### src/rtl/vga_pkg.sv
// Shared VGA 640x480@60 timing constants, board geometry and cell-select helpers.
package vga_pkg;

  localparam int H_VIS   = 640;
  localparam int H_FP    = 16;
  localparam int H_SYNC  = 96;
  localparam int H_BP    = 48;
  localparam int H_TOTAL = H_VIS + H_FP + H_SYNC + H_BP;

  localparam int V_VIS   = 480;
  localparam int V_FP    = 10;
  localparam int V_SYNC  = 2;
  localparam int V_BP    = 33;
  localparam int V_TOTAL = V_VIS + V_FP + V_SYNC + V_BP;

  localparam int BOARD_COLS = 10;
  localparam int BOARD_ROWS = 5;
  localparam int CELL_COUNT = BOARD_COLS * BOARD_ROWS;

  typedef logic [CELL_COUNT-1:0] cell_sel_t;

  // Caller guarantees row < BOARD_ROWS and col < BOARD_COLS.
  function automatic cell_sel_t cell_onehot(input logic [2:0] row, input logic [3:0] col);
    logic [5:0] idx;
    idx = 6'(row) * 6'(BOARD_COLS) + 6'(col);
    return cell_sel_t'(1) << idx;
  endfunction

endpackage

### src/rtl/vga_sync_counter.sv
// Pixel-tick divider, horizontal/vertical counters and raw sync/visible decode.
// The next-count outputs let the parent keep its own counters aligned to hcnt/vcnt.
module vga_sync_counter
  import vga_pkg::*;
#(
  parameter int CLK_DIV = 2
) (
  input  logic       clk,
  input  logic       rst_n,
  output logic       tick,
  output logic       vga_clk,
  output logic [9:0] hcnt,
  output logic [9:0] vcnt,
  output logic [9:0] hcnt_nxt,
  output logic [9:0] vcnt_nxt,
  output logic       h_wrap,
  output logic       visible,
  output logic       hsync_raw,
  output logic       vsync_raw
);

  localparam int DIV_W = (CLK_DIV > 1) ? $clog2(CLK_DIV) : 1;

  logic [DIV_W-1:0] div_q, div_d;
  logic [9:0]       hcnt_q, hcnt_d;
  logic [9:0]       vcnt_q, vcnt_d;
  logic             vga_clk_q, vga_clk_d;

  always_comb begin
    tick  = (div_q == DIV_W'(CLK_DIV - 1));
    div_d = tick ? '0 : div_q + DIV_W'(1);
    // High in the second half of each pixel so the DAC samples mid-pixel.
    // With CLK_DIV = 1 this stays high; use clk itself as the pixel clock then.
    vga_clk_d = (div_d >= DIV_W'(CLK_DIV / 2));
  end

  always_comb begin
    h_wrap   = (hcnt_q == 10'(H_TOTAL - 1));
    hcnt_nxt = h_wrap ? '0 : hcnt_q + 10'd1;
    vcnt_nxt = vcnt_q;
    if (h_wrap) begin
      vcnt_nxt = (vcnt_q == 10'(V_TOTAL - 1)) ? '0 : vcnt_q + 10'd1;
    end
    hcnt_d = hcnt_q;
    vcnt_d = vcnt_q;
    if (tick) begin
      hcnt_d = hcnt_nxt;
      vcnt_d = vcnt_nxt;
    end
  end

  always_ff @(posedge clk or negedge rst_n) begin
    if (!rst_n) begin
      div_q     <= '0;
      hcnt_q    <= '0;
      vcnt_q    <= '0;
      vga_clk_q <= 1'b0;
    end else begin
      div_q     <= div_d;
      hcnt_q    <= hcnt_d;
      vcnt_q    <= vcnt_d;
      vga_clk_q <= vga_clk_d;
    end
  end

  assign hcnt    = hcnt_q;
  assign vcnt    = vcnt_q;
  assign vga_clk = vga_clk_q;

  assign visible   = (hcnt_q < 10'(H_VIS)) && (vcnt_q < 10'(V_VIS));
  assign hsync_raw = !((hcnt_q >= 10'(H_VIS + H_FP)) && (hcnt_q < 10'(H_VIS + H_FP + H_SYNC)));
  assign vsync_raw = !((vcnt_q >= 10'(V_VIS + V_FP)) && (vcnt_q < 10'(V_VIS + V_FP + V_SYNC)));

endmodule

### src/rtl/vga_board_scan.sv
// VGA timing generator with registered board-cell decode (one-hot pos + grid line flag).
// Grid line decode is enabled by defining BOARD_GRID_LINES_EN; otherwise line is tied 0.
module vga_board_scan
  import vga_pkg::*;
#(
  parameter int CLK_DIV  = 2,
  parameter int BOARD_X0 = 120,
  parameter int BOARD_Y0 = 90,
  parameter int CELL_W   = 40,
  parameter int CELL_H   = 60,
  parameter int LINE_W   = 2
) (
  input  logic            clk,
  input  logic            rst_n,
  output logic            vga_clk,
  output logic            hsync,
  output logic            vsync,
  output logic            blank_n,
  output logic            sync_n,
  output logic [9:0]      x,
  output logic [9:0]      y,
  output logic [49:0]     pos,
  output logic            line,
  output logic            frame_start
);

  localparam int XOFF_W  = $clog2(CELL_W);
  localparam int YOFF_W  = $clog2(CELL_H);
  localparam int BX_EDGE = BOARD_X0 + BOARD_COLS * CELL_W;
  localparam int BY_EDGE = BOARD_Y0 + BOARD_ROWS * CELL_H;
  localparam int BX_END  = BX_EDGE + LINE_W;
  localparam int BY_END  = BY_EDGE + LINE_W;

  logic       tick, h_wrap, visible, hsync_raw, vsync_raw;
  logic [9:0] hcnt, vcnt, hcnt_nxt, vcnt_nxt;

  vga_sync_counter #(
    .CLK_DIV (CLK_DIV)
  ) u_sync (
    .clk       (clk),
    .rst_n     (rst_n),
    .tick      (tick),
    .vga_clk   (vga_clk),
    .hcnt      (hcnt),
    .vcnt      (vcnt),
    .hcnt_nxt  (hcnt_nxt),
    .vcnt_nxt  (vcnt_nxt),
    .h_wrap    (h_wrap),
    .visible   (visible),
    .hsync_raw (hsync_raw),
    .vsync_raw (vsync_raw)
  );

  logic [XOFF_W-1:0] xoff_q, xoff_d;
  logic [YOFF_W-1:0] yoff_q, yoff_d;
  logic [3:0]        col_q, col_d;
  logic [2:0]        row_q, row_d;

  // Cell counters track hcnt/vcnt; col/row saturate so the right/bottom
  // trailing strip never aliases back onto a real cell.
  always_comb begin
    xoff_d = xoff_q;
    col_d  = col_q;
    yoff_d = yoff_q;
    row_d  = row_q;
    if (tick) begin
      if (hcnt_nxt == 10'(BOARD_X0)) begin
        xoff_d = '0;
        col_d  = '0;
      end else if (xoff_q == XOFF_W'(CELL_W - 1)) begin
        xoff_d = '0;
        if (col_q != 4'hf) col_d = col_q + 4'd1;
      end else begin
        xoff_d = xoff_q + XOFF_W'(1);
      end
      if (h_wrap) begin
        if (vcnt_nxt == 10'(BOARD_Y0)) begin
          yoff_d = '0;
          row_d  = '0;
        end else if (yoff_q == YOFF_W'(CELL_H - 1)) begin
          yoff_d = '0;
          if (row_q != 3'h7) row_d = row_q + 3'd1;
        end else begin
          yoff_d = yoff_q + YOFF_W'(1);
        end
      end
    end
  end

  logic      in_board, edge_px, pix_line;
  cell_sel_t pix_pos;

  always_comb begin
    in_board = visible
            && (hcnt >= 10'(BOARD_X0)) && (hcnt < 10'(BX_END))
            && (vcnt >= 10'(BOARD_Y0)) && (vcnt < 10'(BY_END));
    edge_px  = (hcnt >= 10'(BX_EDGE)) || (vcnt >= 10'(BY_EDGE));
`ifdef BOARD_GRID_LINES_EN
    pix_line = in_board && ((xoff_q < XOFF_W'(LINE_W)) || (yoff_q < YOFF_W'(LINE_W)) || edge_px);
    pix_pos  = (in_board && !pix_line) ? cell_onehot(row_q, col_q) : '0;
`else
    pix_line = 1'b0;
    pix_pos  = (in_board && !edge_px) ? cell_onehot(row_q, col_q) : '0;
`endif
  end

  logic       hsync_q, hsync_d;
  logic       vsync_q, vsync_d;
  logic       blank_n_q, blank_n_d;
  logic [9:0] x_q, x_d;
  logic [9:0] y_q, y_d;
  cell_sel_t  pos_q, pos_d;
  logic       line_q, line_d;
  logic       frame_start_q, frame_start_d;

  always_comb begin
    hsync_d   = hsync_q;
    vsync_d   = vsync_q;
    blank_n_d = blank_n_q;
    x_d       = x_q;
    y_d       = y_q;
    pos_d     = pos_q;
    line_d    = line_q;
    if (tick) begin
      hsync_d   = hsync_raw;
      vsync_d   = vsync_raw;
      blank_n_d = visible;
      x_d       = visible ? hcnt : '0;
      y_d       = visible ? vcnt : '0;
      pos_d     = pix_pos;
      line_d    = pix_line;
    end
    frame_start_d = tick && (hcnt == '0) && (vcnt == '0);
  end

  always_ff @(posedge clk or negedge rst_n) begin
    if (!rst_n) begin
      xoff_q        <= '0;
      yoff_q        <= '0;
      col_q         <= '0;
      row_q         <= '0;
      hsync_q       <= 1'b1;
      vsync_q       <= 1'b1;
      blank_n_q     <= 1'b0;
      x_q           <= '0;
      y_q           <= '0;
      pos_q         <= '0;
      line_q        <= 1'b0;
      frame_start_q <= 1'b0;
    end else begin
      xoff_q        <= xoff_d;
      yoff_q        <= yoff_d;
      col_q         <= col_d;
      row_q         <= row_d;
      hsync_q       <= hsync_d;
      vsync_q       <= vsync_d;
      blank_n_q     <= blank_n_d;
      x_q           <= x_d;
      y_q           <= y_d;
      pos_q         <= pos_d;
      line_q        <= line_d;
      frame_start_q <= frame_start_d;
    end
  end

  assign hsync       = hsync_q;
  assign vsync       = vsync_q;
  assign blank_n     = blank_n_q;
  assign sync_n      = 1'b1;
  assign x           = x_q;
  assign y           = y_q;
  assign pos         = pos_q;
  assign line        = line_q;
  assign frame_start = frame_start_q;

endmodule

### config.mk
export PLATFORM = ihp-sg13g2
export DESIGN_NAME = vga_board_scan
export DESIGN_NICKNAME = d
export VERILOG_FILES = /design/src/rtl/vga_pkg.sv /design/src/rtl/vga_sync_counter.sv /design/src/rtl/vga_board_scan.sv
export SDC_FILE = /design/constraint.sdc
export NUM_CORES = 1
export LEC_CHECK = 0
export BUFFER_PORTS_ARGS = -buffer_cell sg13g2_buf_1
export CORE_MARGIN = 24
export CORE_UTILIZATION = 40
export DETAILED_ROUTE_END_ITERATION = 6
export PLACE_DENSITY = 0.72
export SLEW_MARGIN = 20
export SYNTH_ARGS = -nofsm -noshare
export SYNTH_HDL_FRONTEND = slang
export SYNTH_SLANG_ARGS = --single-unit
### constraint.sdc
create_clock -name clk -period 1.82 [get_ports clk]
set_input_delay 0.364 -clock clk [delete_from_list [all_inputs] [get_ports clk]]
set_output_delay 0.364 -clock clk [all_outputs]
set_load 0.02 [all_outputs]
Word level (Yosys, flattened, before mapping)
Index checks and enable logic that the tools add are counted.
{"block": "word_totals", "elab_cells": 86, "reg_bits": 115, "output_inout_bits": 77, "inputBits": 2}
{"block": "op_classes", "order_cmp": 13, "n_reduce_logical": 23, "addsub": 8, "n_mux": 17, "eq_ne": 8, "mul": 1, "shift": 1}
{"op": "two-way mux 10 bit", "count": 5}
{"op": "two-way mux 50 bit", "count": 1}
{"op": "<< shifter 1 x 6 -> 50 bit, first input constant", "count": 1}
{"op": "less-than comparator 10 bit, second input constant", "count": 3}
{"op": "less-than comparator 10 x 9 -> 1 bit, second input constant", "count": 3}
{"op": "two-way mux 6 bit", "count": 4}
{"op": "adder 10 x 1 -> 10 bit, second input constant", "count": 2}
{"op": "equality test 10 bit, second input constant", "count": 2}
{"op": "equality test 10 x 7 -> 1 bit, second input constant", "count": 2}
{"op": "greater-or-equal comparator 10 bit, second input constant", "count": 2}
{"op": "greater-or-equal comparator 10 x 7 -> 1 bit, second input constant", "count": 2}
{"op": "greater-or-equal comparator 10 x 9 -> 1 bit, second input constant", "count": 2}
{"op": "zero test 10 bit", "count": 2}
{"op": "adder 6 x 1 -> 6 bit, second input constant", "count": 2}
{"op": "equality test 6 bit, second input constant", "count": 2}
{"op": "two-way mux 4 bit", "count": 3}
{"op": "logical AND 1 bit", "count": 10}
{"op": "two-way mux 3 bit", "count": 3}
{"op": "nonzero test 2 bit", "count": 4}
{"op": "adder 6 x 4 -> 6 bit", "count": 1}
{"op": "multiplier 3 x 3 -> 5 bit, second input constant", "count": 1}
{"op": "adder 4 x 1 -> 4 bit, second input constant", "count": 1}
{"op": "!= test 4 bit, second input constant", "count": 1}
{"op": "AND reduction 4 bit", "count": 1}
{"op": "9 further kinds", "count": 11}

Logic depth before layout (Yosys ltp)
Gate-level depths: netlist (run 1).
{"block": "logic_depth", "word_depth": 8, "ltp_mapped": 11}

By module
A second synthesis (run 1) with hierarchy kept.
{"block": "unflattened", "hier_cells": 671, "area_unflattened_um2": 10786.3}
{"mod": "vga_board_scan", "seq_area_each_um2": 4556.0, "cells_each": 515, "area_each_um2": 8371.4, "n_inst": 1}
{"mod": "vga_sync_counter", "seq_area_each_um2": 1028.8, "cells_each": 156, "area_each_um2": 2415.0, "n_inst": 1}

Least setup slack after synthesis (run 1)
OpenSTA, ideal clock, no wires.
{"block": "synth_timing", "path_kind": "reg2reg", "startpoint": "register u_sync.hcnt_q[0], in the netlist u_sync.hcnt[0]", "endpoint": "register row_q[0]", "t_required_ns": 1.689, "stages_incl_launch_ff": 11, "arrival_time_ns": 1.415, "setup_slack_ns": 0.274, "cell_sequence": "dfrbpq_1 > buf_8 > and3_1 > buf_4 > nand3_1 > buf_4 > nor4_1 > mux2_2 > nor4_2 > or2_1 > a22oi_1"}
{"block": "synth_between", "elab_chain_cells": 5, "elab_cells_between_ends": 7, "classes_between": "eq/ne: 2; mux: 2; reduce/logical: 3"}
{"element": "from (decl)", "line": "vga_sync_counter.sv:25", "rtl": "logic [9:0] hcnt_q, hcnt_d;"}
{"element": "from (signal assigned)", "line": "vga_sync_counter.sv:60", "rtl": "hcnt_q <= hcnt_d;"}
{"element": "equality test 10 bit (*)", "line": "vga_sync_counter.sv:38", "rtl": "h_wrap = (hcnt_q == 10'(H_TOTAL - 1));"}
{"element": "two-way mux 10 bit", "line": "vga_sync_counter.sv:41", "rtl": "if (h_wrap) begin"}
{"element": "equality test 10 x 7 -> 1 bit", "line": "vga_board_scan.sv:77", "rtl": "if (vcnt_nxt == 10'(BOARD_Y0)) begin"}
{"element": "nonzero test 2 bit (no line)"}
{"element": "AND reduction 4 bit (no line)"}
{"element": "to (signal assigned)", "line": "vga_board_scan.sv:154", "rtl": "row_q <= row_d;"}
{"element": "to (decl)", "line": "vga_board_scan.sv:57", "rtl": "logic [2:0] row_q, row_d;"}
Mark *: on every way between the ends. The rest lies on a longest branch, timed or not.
A chain may end at the register's enable or synchronous reset.

Worst setup path in the final report (run 1)
Same ends and word-level chain as after synthesis.

==> impl_metrics.ini, run 1 <==
[place]
place.port_buffers = 75
dp_hpwl_um = 14970
cell_area_after_placement_um2 = 10510
gpl.final_weighted_congestion = 0.5093
place.detailed.instances = 676

[clock_network]
insertion_delay_of_the_later_clocked_pin_in_the_worst_skew_pair_ns = 0.36
cts-htree-levels = 5
cts_max_path_buffers = 3
clkTransAtPathRegs_ns = 0.02
tritoncts_num_sinks = 113
tritoncts = built
root_buffer = sg13g2_buf_8
numCtsBuffers = 49

[die]
tapcell.inserted = 0
area_of_the_die_um2 = 42490
fp-row-count = 41
die_height_um = 206.1
die_width_um = 206.1
top_level_ports = 79
placeableCoreArea_um2 = 24470
starting_density_of_the_core = 0.4087

[route]
drt-vias-per-instance = 6.220
wl_per_cell_um = 26.79
drc_errors = 0
detail_route.iter0.violations = 275
detail-route-antenna-nets = 0
firstDrtPassIters = 4
wl_um = 19830
vias = 4603

[setup_path]
required_ns = 2.04
timing.critical_path.from = u_sync.hcnt[0]$_DFFE_PN0P_
path_cells = and3_1 -> nand3_1 -> nor4_2 -> mux2_2 -> nor4_2 -> buf_2 -> or2_1 -> a22oi_1
critical_path.endpoint_type = flip-flop
critPathSlowestCell = sg13g2_dfrbpq_1
cp_num_buf_inv = 1
start_kind = flip-flop
timing.critical_path.max_delay_family = simple AND/OR/NAND/NOR gates
critical_path.most_common_cell = sg13g2_nor4_2
timing.critical_path.slowest_cell_delay_ns = 0.24
timing.setup.critical_path_class = reg -> reg
critical_path.reg2reg.startpoint = u_sync.hcnt[0]$_DFFE_PN0P_
crit_arrival_ns = 1.93
cp_max_fo = 7

[synth]
syn_inst = 587
ys.warnings.count = 1
post_synth.cell_area_avg_um2 = 17.04
synth_top_area_cell = sg13g2_dfrbpq_1
postSynth.topFlopCell = sg13g2_dfrbpq_1
yosys.cell_count.top_type = sg13g2_dfrbpq_1
yosys.cell_types.count = 38
ys_seq_area_frac = 0.5535
netlist.area_leader.share = 0.5535
synth.ff_latch_count = 113
ys_top_cells_by_count = sg13g2_dfrbpq_1 (113), sg13g2_nand2_1 (98), sg13g2_o21ai_1 (80), sg13g2_inv_1 (32), sg13g2_buf_1 (27)
synthesis.area_um2 = 10000
netlist_top_cells_area = sg13g2_dfrbpq_1 (55%), sg13g2_o21ai_1 (7.3%), sg13g2_nand2_1 (7.1%), sg13g2_a22oi_1 (2.8%), sg13g2_xnor2_1 (2.2%)

[final_layout]
ff_latch_area_um2 = 5536
layout.filler_cells = 1370
final_area_um2 = 12110
final_net_count = 729
fraction_of_final_layout_cells_sized_beyond_drive_strength_1 = 0.1000
multi_input_comb_area_um2 = 3680
num_antenna_cells = 0
non_filler_cells_final = 740
synthToLayoutAreaGrowth_pct = 21.11

[power_and_ir_drop]
peakVddDrop_mv = 10.73
cellInternalPower_w = 0.005974
pwr-share-seq = 0.475
clockPowerShare = 0.518
p_leak_nw = 855.9
cellPowerDensity_nw_per_um2 = 580.2
p_comb_frac = 0.007
total_switching_power_w = 0.001054
switching_part_of_the_total = 0.1500

[timing]
setup_repair_after_global_routing_missed_its_margin = false
setup_tns_ns = 0
setup_viol = 0
max_freq_ghz = 0.5877
clock-skew-final_ns = 0.008849
drv_fanout = 1
maxSlewViolCount = 0
min_period_ns = 1.702
report.final.hold_viol_count = 0
min_period_over_period = 0.9349
max_slew_headroom = 0.8431
tightest_slew_ns = 0.3935

[grt]
grt_max_degree = 17
first_pass_grt_wire_length_um = 30860
grt_remaining_overflow = 0
number_of_global_route_vias_before_repair = 4635
globalRouteTotalUtil = 0.06219
antenna_violations_before_repair = 0

[status]
failed_checks = max-fanout violations
status = complete, but fails checks

[flow_run]
drv.max_cap_violation_count = 0

[min_path]
worstHoldStart = pos[20]$_DFFE_PN0P_
min-delay-path-class = reg -> reg
==> worst reg2reg max path, stage delays in order, from the launching register on <==
cell,delay [ns]
sg13g2_dfrbpq_1,0.24
sg13g2_and3_1,0.22
sg13g2_nand3_1,0.17
sg13g2_nor4_2,0.20
sg13g2_mux2_2,0.22
sg13g2_nor4_2,0.20
sg13g2_buf_2,0.17
sg13g2_or2_1,0.09
sg13g2_a22oi_1,0.05
==> stage by stage <==
| stage | setup slack (ns) | hold WS (ns) | util | total power (W) |
|---|---|---|---|---|
| final | 0.1184 | 0.2882 | 0.4950 | 0.007029 |
| after global routing | 0.009509 | 0.3063 | 0.4950 | 0.007183 |
| after CTS | 0.1192 | 0.2886 | 0.4943 | 0.007045 |
| after detailed placement | 0.1579 | 0.2814 | 0.4295 | 0.003414 |
| after global placement | 0.2344 | 0.2789 | 0.4295 | 0.003412 |
| after floorplan | 0.2737 | 0.2800 | - | 0.003367 |
==> final cells by class <==
| type | instances | share of cell area |
|---|---|---|
| multi-input combinational | 385 | 0.3037 |
| inverter | 34 | 0.01588 |
| sequential | 113 | 0.4569 |
| tie | 3 | 0.001797 |
| clock inverter | 15 | 0.006740 |
| clock buffer | 49 | 0.1242 |
| timing repair buffer | 141 | 0.09076 |
==> path summary, 6_finish.rpt <==
kind | depth (start not counted) | end | slack [ns]
max in group asynchronous | 4 | pos[45]$_DFFE_PN0P_ | 0.98
worst max-delay path | 8 | row_q[0]$_DFFE_PN0P_ | 0.12
worst min register to register | 2 | pos[20]$_DFFE_PN0P_ | 0.29
worst max register to register | 8 | row_q[0]$_DFFE_PN0P_ | 0.12
min in group asynchronous | 1 | x[0]$_DFFE_PN0P_ | 0.37
worst min-delay path | 2 | pos[20]$_DFFE_PN0P_ | 0.29
==> layout by cell type (no fill, tap or decap), types with 3 or more instances in the layout <==
cell type,count
sg13g2_inv_1,47
sg13g2_nand3_1,19
sg13g2_nand2b_1,7
sg13g2_or2_1,3
sg13g2_and3_1,8
sg13g2_o21ai_1,80
sg13g2_dfrbpq_1,113
sg13g2_a22oi_1,26
sg13g2_nand4_1,8
sg13g2_or4_1,4
sg13g2_nor3_1,15
sg13g2_xnor2_1,15
sg13g2_buf_4,4
sg13g2_a21oi_1,21
sg13g2_nand2_2,3
sg13g2_xor2_1,7
sg13g2_and2_1,7
sg13g2_buf_2,8
sg13g2_nand2_1,97
sg13g2_buf_8,35
sg13g2_nor2b_1,8
sg13g2_a21o_1,17
sg13g2_buf_16,16
sg13g2_nor4_1,5
sg13g2_nor2_1,22
sg13g2_buf_1,127
==> power groups by stage <==
stage,Combinational [W],Clock [W],Sequential (W)
2_1_floorplan,0.00000371,0,0.00336
4_1_cts,0.0000529,0.00366,0.00334
6_report,0.0000520,0.00364,0.00334
5_1_grt,0.0000572,0.00379,0.00334
3_3_place_gp,0.0000504,0,0.00336
3_5_place_dp,0.0000524,0,0.00336
==> timing repair <==
item,CTS,global route
hold buffers,0,0
setup buffers,0,0
gates resized for setup,0,3
hold endpoints to repair,0,0
endpoints found under the setup margin,0,6
==> cells by family (layout without fill, tap and decap cells) <==
| group | count (synthesis) | after routing | synth area share |
|---|---|---|---|
| simple gates | 215 | 215 | 0.1859 |
| compound gates | 145 | 145 | 0.1429 |
| flops | 113 | 113 | 0.5535 |
| buf+inv | 87 | 239 | 0.07873 |
| xor+xnor | 22 | 22 | 0.03193 |
| mux | 3 | 3 | 0.005624 |
| other cells | 2 | 3 | 0.001451 |
==> registers in the layout (all words and copies together), names as in the netlist <==
register     flops
blank_n          1
col_q            4
frame_start      1
hsync            1
pos             50
row_q            3
u_sync.hcnt     10
u_sync.tick      1
u_sync.vcnt     10
vsync            1
x               10
xoff_q           6
y                9
yoff_q           6
==> metal layers <==
| layer | track usage | wire [um] | up-vias |
|---|---|---|---|
| Metal4 | 0 | 623 | 0 |
| Metal2 | 0.1646 | 11090 | 2109 |
| Metal3 | 0.09214 | 8118 | 131 |
| Metal1 | - | - | 2363 |
| Metal5 | 0 | 0 | - |
Power figures use the tool's default switching activity.
==> run 2: changes to the inputs <==
==> constraint.sdc (replaced) <==
create_clock -name clk -period 2.15 [get_ports clk]
set_input_delay 0.43 -clock clk [delete_from_list [all_inputs] [get_ports clk]]
set_output_delay 0.43 -clock clk [all_outputs]
set_load 0.02 [all_outputs]
==> run 2 against run 1 <==
The run still ends with max-fanout violations unresolved. Sequential share of layout area grew 0.50 points. Via count grew 1.7%. Cell area shrank 1.1%. Critical path type unchanged. Critical endpoint is now row_q[1]$_DFFE_PN0P_. Largest power group unchanged. Highest routed layer is now Metal5.
==> impl_metrics.ini, run 2 (same netlist as run 1, synthesis figures left out) <==
[grt]
grt_max_degree = 17
grt_remaining_overflow = 0
number_of_global_route_vias_before_repair = 4683
globalRouteTotalUtil = 0.06345
antenna_violations_before_repair = 0
first_pass_grt_wire_length_um = 31460

[route]
wl_per_cell_um = 27.29
drc_errors = 0
vias = 4679
firstDrtPassIters = 4
route.metal4.wl_um = 719
detail_route.iter0.violations = 391
detail-route-antenna-nets = 0
wl_um = 19970
dr_wl_metal3_um = 8056
drt-vias-per-instance = 6.392
metal2Wirelength_um = 11190

[setup_path]
required_ns = 2.40
cp_max_fo = 7
start_kind = flip-flop
timing.critical_path.max_delay_family = simple AND/OR/NAND/NOR gates
critPathSlowestCell = sg13g2_nand3_1
critical_path.endpoint_type = flip-flop
crit_arrival_ns = 2.09
timing.setup.critical_path_class = reg -> reg
timing.critical_path.slowest_cell_delay_ns = 0.25
cp_num_buf_inv = 1
path_cells = and3_1 -> nand3_1 -> nor4_1 -> mux2_2 -> nor4_2 -> buf_1 -> o21ai_1 -> nor2b_1

[place]
place.detailed.instances = 668
setup_ws_pre_cts_ns = 0.3834
place.port_buffers = 75
dp_hpwl_um = 14820
gpl.final_weighted_congestion = 0.5064

[power_and_ir_drop]
power_w = 0.005942
peakVddDrop_mv = 32.91
cellPowerDensity_nw_per_um2 = 495.8
p_leak_nw = 859.7

[clock_network]
cts-htree-levels = 5
tritoncts_num_sinks = 113
holdBufCountCts = 0
insertion_delay_of_the_later_clocked_pin_in_the_worst_skew_pair_ns = 0.37
tritoncts = built
cts_resized = 0
root_buffer = sg13g2_buf_8
clkTransAtPathRegs_ns = 0.02
cts_max_path_buffers = 3
numCtsBuffers = 49
cts_setup_buffers = 0

[final_layout]
layout.filler_cells = 1381
final_net_count = 721
fraction_of_final_layout_cells_sized_beyond_drive_strength_1 = 0.08880
synthToLayoutAreaGrowth_pct = 19.81
most_common_cell_after_layout_fill_and_taps_aside = sg13g2_buf_1
non_filler_cells_final = 732
num_antenna_cells = 0
max_ffs_per_register = 50
final_cell_mix = sg13g2_buf_1 (126), sg13g2_dfrbpq_1 (113), sg13g2_nand2_1 (98)

[die]
starting_density_of_the_core = 0.4087
top_level_ports = 79
die_width_um = 206.1
fp-row-count = 41
placeableCoreArea_um2 = 24470
tapcell.inserted = 0
die_height_um = 206.1
area_of_the_die_um2 = 42490

[flow_run]
drv.max_cap_violation_count = 0

[timing]
max_slew_headroom = 0.8474
clock-skew-final_ns = 0.006894
tightest_slew_ns = 0.3827
setup_repair_after_global_routing_missed_its_margin = false
report.final.hold_viol_count = 0
max_freq_ghz = 0.5427
maxSlewViolCount = 0
hold_slack_ns = 0.2850
min_period_ns = 1.843
min_period_over_period = 0.8571
drv_fanout = 1
setup_tns_ns = 0
setup_slack_ns = 0.3073
setup_viol = 0

[status]
failed_checks = max-fanout violations
status = complete, but fails checks

[min_path]
min-delay-path-class = reg -> reg
## run 2: worst reg2reg max path: stages, from the launching register on
cell and delay [ns]:
sg13g2_dfrbpq_1 0.23, sg13g2_and3_1 0.21, sg13g2_nand3_1 0.25, sg13g2_nor4_1 0.25
sg13g2_mux2_2 0.23, sg13g2_nor4_2 0.15, sg13g2_buf_1 0.20, sg13g2_o21ai_1 0.10
sg13g2_nor2b_1 0.10
## run 2: stage by stage
stage,utilization,instance area (um2)
2_1_floorplan,-,10010
3_3_place_gp,0.4249,10400
3_5_place_dp,0.4249,10400
4_1_cts,0.4897,11980
5_1_grt,0.4897,11980
6_report,0.4897,11980
## run 2: metal layers
| metal | vias up | track usage | share of wire |
|---|---|---|---|
| Metal5 | - | 0 | 0.00015 |
| Metal3 | 144 | 0.09084 | 0.40 |
| Metal4 | 2 | 0.0008349 | 0.036 |
| Metal1 | 2347 | - | - |
| Metal2 | 2186 | 0.1712 | 0.56 |
## run 2: area by class of cell
class	count	area, um2	share of cell area
clock inverter	15	81.65	0.006813
inverter	34	192.3	0.01605
timing repair buffer	133	983.4	0.08206
sequential	113	5536	0.4619
clock buffer	49	1504	0.1255
tie	3	21.77	0.001817
multi-input combinational	385	3665	0.3058
## run 2: worst paths after layout
kind / to / slack [ns] / from / cells after the start
setup / recovery: row_q[1]$_DFFE_PN0P_ / 0.31 / u_sync.hcnt[0]$_DFFE_PN0P_ / 8
hold / removal: pos[15]$_DFFE_PN0P_ / 0.28 / pos[15]$_DFFE_PN0P_ / 2
setup reg to reg: row_q[1]$_DFFE_PN0P_ / 0.31 / u_sync.hcnt[0]$_DFFE_PN0P_ / 8
hold reg to reg: pos[15]$_DFFE_PN0P_ / 0.28 / pos[15]$_DFFE_PN0P_ / 2
max in group asynchronous: pos[30]$_DFFE_PN0P_ / 1.18 / rst_n / 4
min in group asynchronous: xoff_q[0]$_DFFE_PN0P_ / 0.45 / rst_n / 2
## run 2: report_power, final
| part | total, W | internal, W | switching, W |
|---|---|---|---|
| Combinational | 0.0000391 | 0.00000751 | 0.0000315 |
| Clock | 0.00308 | 0.00222 | 0.000857 |
| Sequential | 0.00282 | 0.00282 | 0 |
| Total | 0.00594 | 0.00505 | 0.000888 |
==> run 3: changes to the inputs <==
==> constraint.sdc (replaced) <==
create_clock -name clk -period 2.15 [get_ports clk]
set_input_delay 0.43 -clock clk [delete_from_list [all_inputs] [get_ports clk]]
set_output_delay 0.43 -clock clk [all_outputs]
set_load 0.01 [all_outputs]
==> run 3 against run 2 <==
The run still ends with max-fanout violations unresolved. Via count is 0.98% lower. Power hardly changed. Register-to-register slack better by 0.03 ns. Flip-flop and latch count stayed put. Routed wire length is 0.89% lower. First-iteration DRC count is 25% lower. Clock power hardly changed. Cell area stayed put. Setup slack better by 0.026 ns. Final cell count stayed put. Fmax is 1.4% higher.
==> impl_metrics.ini, run 3 (same netlist as run 1, synthesis figures left out) <==
[setup_path]
required_ns = 2.38
cp_max_fo = 7
critical_path.endpoint_type = flip-flop
crit_arrival_ns = 2.04
start_kind = flip-flop
timing.setup.critical_path_class = reg -> reg

[clock_network]
root_buffer = sg13g2_buf_8
clkTransAtPathRegs_ns = 0.02
holdBufCountCts = 0
numCtsBuffers = 49
cts_max_path_buffers = 3
tritoncts_num_sinks = 113
cts-htree-levels = 5
tritoncts = built
cts_setup_buffers = 0
insertion_delay_of_the_later_clocked_pin_in_the_worst_skew_pair_ns = 0.37
cts_resized = 0

[grt]
grt_max_degree = 17
grt_remaining_overflow = 0
number_of_global_route_vias_before_repair = 4696
first_pass_grt_wire_length_um = 31260
antenna_violations_before_repair = 0
globalRouteTotalUtil = 0.06308

[final_layout]
max_ffs_per_register = 50
num_antenna_cells = 0
most_common_cell_after_layout_fill_and_taps_aside = sg13g2_buf_1
final_cell_mix = sg13g2_buf_1 (126), sg13g2_dfrbpq_1 (113), sg13g2_nand2_1 (98)
final_net_count = 721
synthToLayoutAreaGrowth_pct = 19.81
fraction_of_final_layout_cells_sized_beyond_drive_strength_1 = 0.08880
non_filler_cells_final = 732
layout.filler_cells = 1380
final_cell_utilization_of_the_core = 0.4897

[route]
detail-route-antenna-nets = 0
wl_um = 19800
drc_errors = 0
firstDrtPassIters = 5
dr_wl_metal3_um = 7879
wl_per_cell_um = 27.04
vias = 4633
drt-vias-per-instance = 6.329
detail_route.iter0.violations = 292
metal2Wirelength_um = 11070
route.metal4.wl_um = 798

[place]
place.port_buffers = 75
place.detailed.instances = 668
gpl.final_weighted_congestion = 0.5065
dp_hpwl_um = 14620

[die]
placeableCoreArea_um2 = 24470
die_width_um = 206.1
starting_density_of_the_core = 0.4087
top_level_ports = 79
tapcell.inserted = 0
area_of_the_die_um2 = 42490
fp-row-count = 41
die_height_um = 206.1

[timing]
maxSlewViolCount = 0
report.final.hold_viol_count = 0
max_slew_headroom = 0.8694
setup_repair_after_global_routing_missed_its_margin = false
setup_viol = 0
min_period_ns = 1.817
drv_fanout = 1
clock-skew-final_ns = 0.006156
setup_tns_ns = 0
tightest_slew_ns = 0.3274
max_freq_ghz = 0.5505
min_period_over_period = 0.8449

[min_path]
min-delay-path-class = reg -> reg

[power_and_ir_drop]
p_leak_nw = 861.3
power_w = 0.005938
cellPowerDensity_nw_per_um2 = 495.5
peakVddDrop_mv = 19.03

[status]
failed_checks = max-fanout violations
status = complete, but fails checks

[flow_run]
drv.max_cap_violation_count = 0
[run 3: cell counts in the layout (fill, tap and decap cells not counted)]
Identical to the previous run, type by type.
[run 3: stage by stage]
step                      setup WS (ns)  area (um2)  hold slack (ns)
after global routing             0.2275       11980           0.3017
after detailed placement         0.3770       10400           0.2809
final                            0.3334       11980           0.2849
after CTS                        0.3437       11980           0.2897
after floorplan                  0.6037       10010           0.2800
after global placement           0.4546       10400           0.2774
[run 3: worst max-delay path, cell delays in order, from the launching register on]
cell	delay, ns
sg13g2_dfrbpq_1	0.23
sg13g2_and3_1	0.20
sg13g2_nand3_1	0.25
sg13g2_nor4_1	0.25
sg13g2_mux2_2	0.23
sg13g2_nor4_2	0.15
sg13g2_buf_1	0.20
sg13g2_or2_1	0.11
sg13g2_a22oi_1	0.06
[run 3: worst paths after layout]
| check | startpoint | slack, ns | cells after the start | to |
|---|---|---|---|---|
| min reg2reg | pos[33]$_DFFE_PN0P_ | 0.28 | 2 | pos[33]$_DFFE_PN0P_ |
| max | u_sync.hcnt[0]$_DFFE_PN0P_ | 0.33 | 8 | row_q[0]$_DFFE_PN0P_ |
| min | pos[33]$_DFFE_PN0P_ | 0.28 | 2 | pos[33]$_DFFE_PN0P_ |
| max reg2reg | u_sync.hcnt[0]$_DFFE_PN0P_ | 0.33 | 8 | row_q[0]$_DFFE_PN0P_ |
| max in group asynchronous | rst_n | 1.18 | 4 | pos[29]$_DFFE_PN0P_ |
| min in group asynchronous | rst_n | 0.46 | 2 | xoff_q[0]$_DFFE_PN0P_ |
[run 3: layout make-up]
| class | count | area [um2] | area share |
|---|---|---|---|
| Sequential cell | 113 | 5536 | 0.4619 |
| Timing Repair Buffer | 133 | 983.4 | 0.08206 |
| Clock inverter | 15 | 81.65 | 0.006813 |
| Multi-Input combinational cell | 385 | 3665 | 0.3058 |
| Inverter | 34 | 192.3 | 0.01605 |
| Tie cell | 3 | 21.77 | 0.001817 |
| Clock buffer | 49 | 1504 | 0.1255 |
[run 3: per-layer routing]
metal | GRT usage | part of all wire
Metal5 | 0 | 0.0022
Metal3 | 0.09092 | 0.40
Metal4 | 0.001983 | 0.040
Metal2 | 0.1682 | 0.56
[run 3: where the power goes]
part	switching [W]	total [W]	internal, W
Clock	0.000854	0.00308	0.00222
Sequential	0	0.00282	0.00282
Combinational	0.0000305	0.0000381	0.00000751
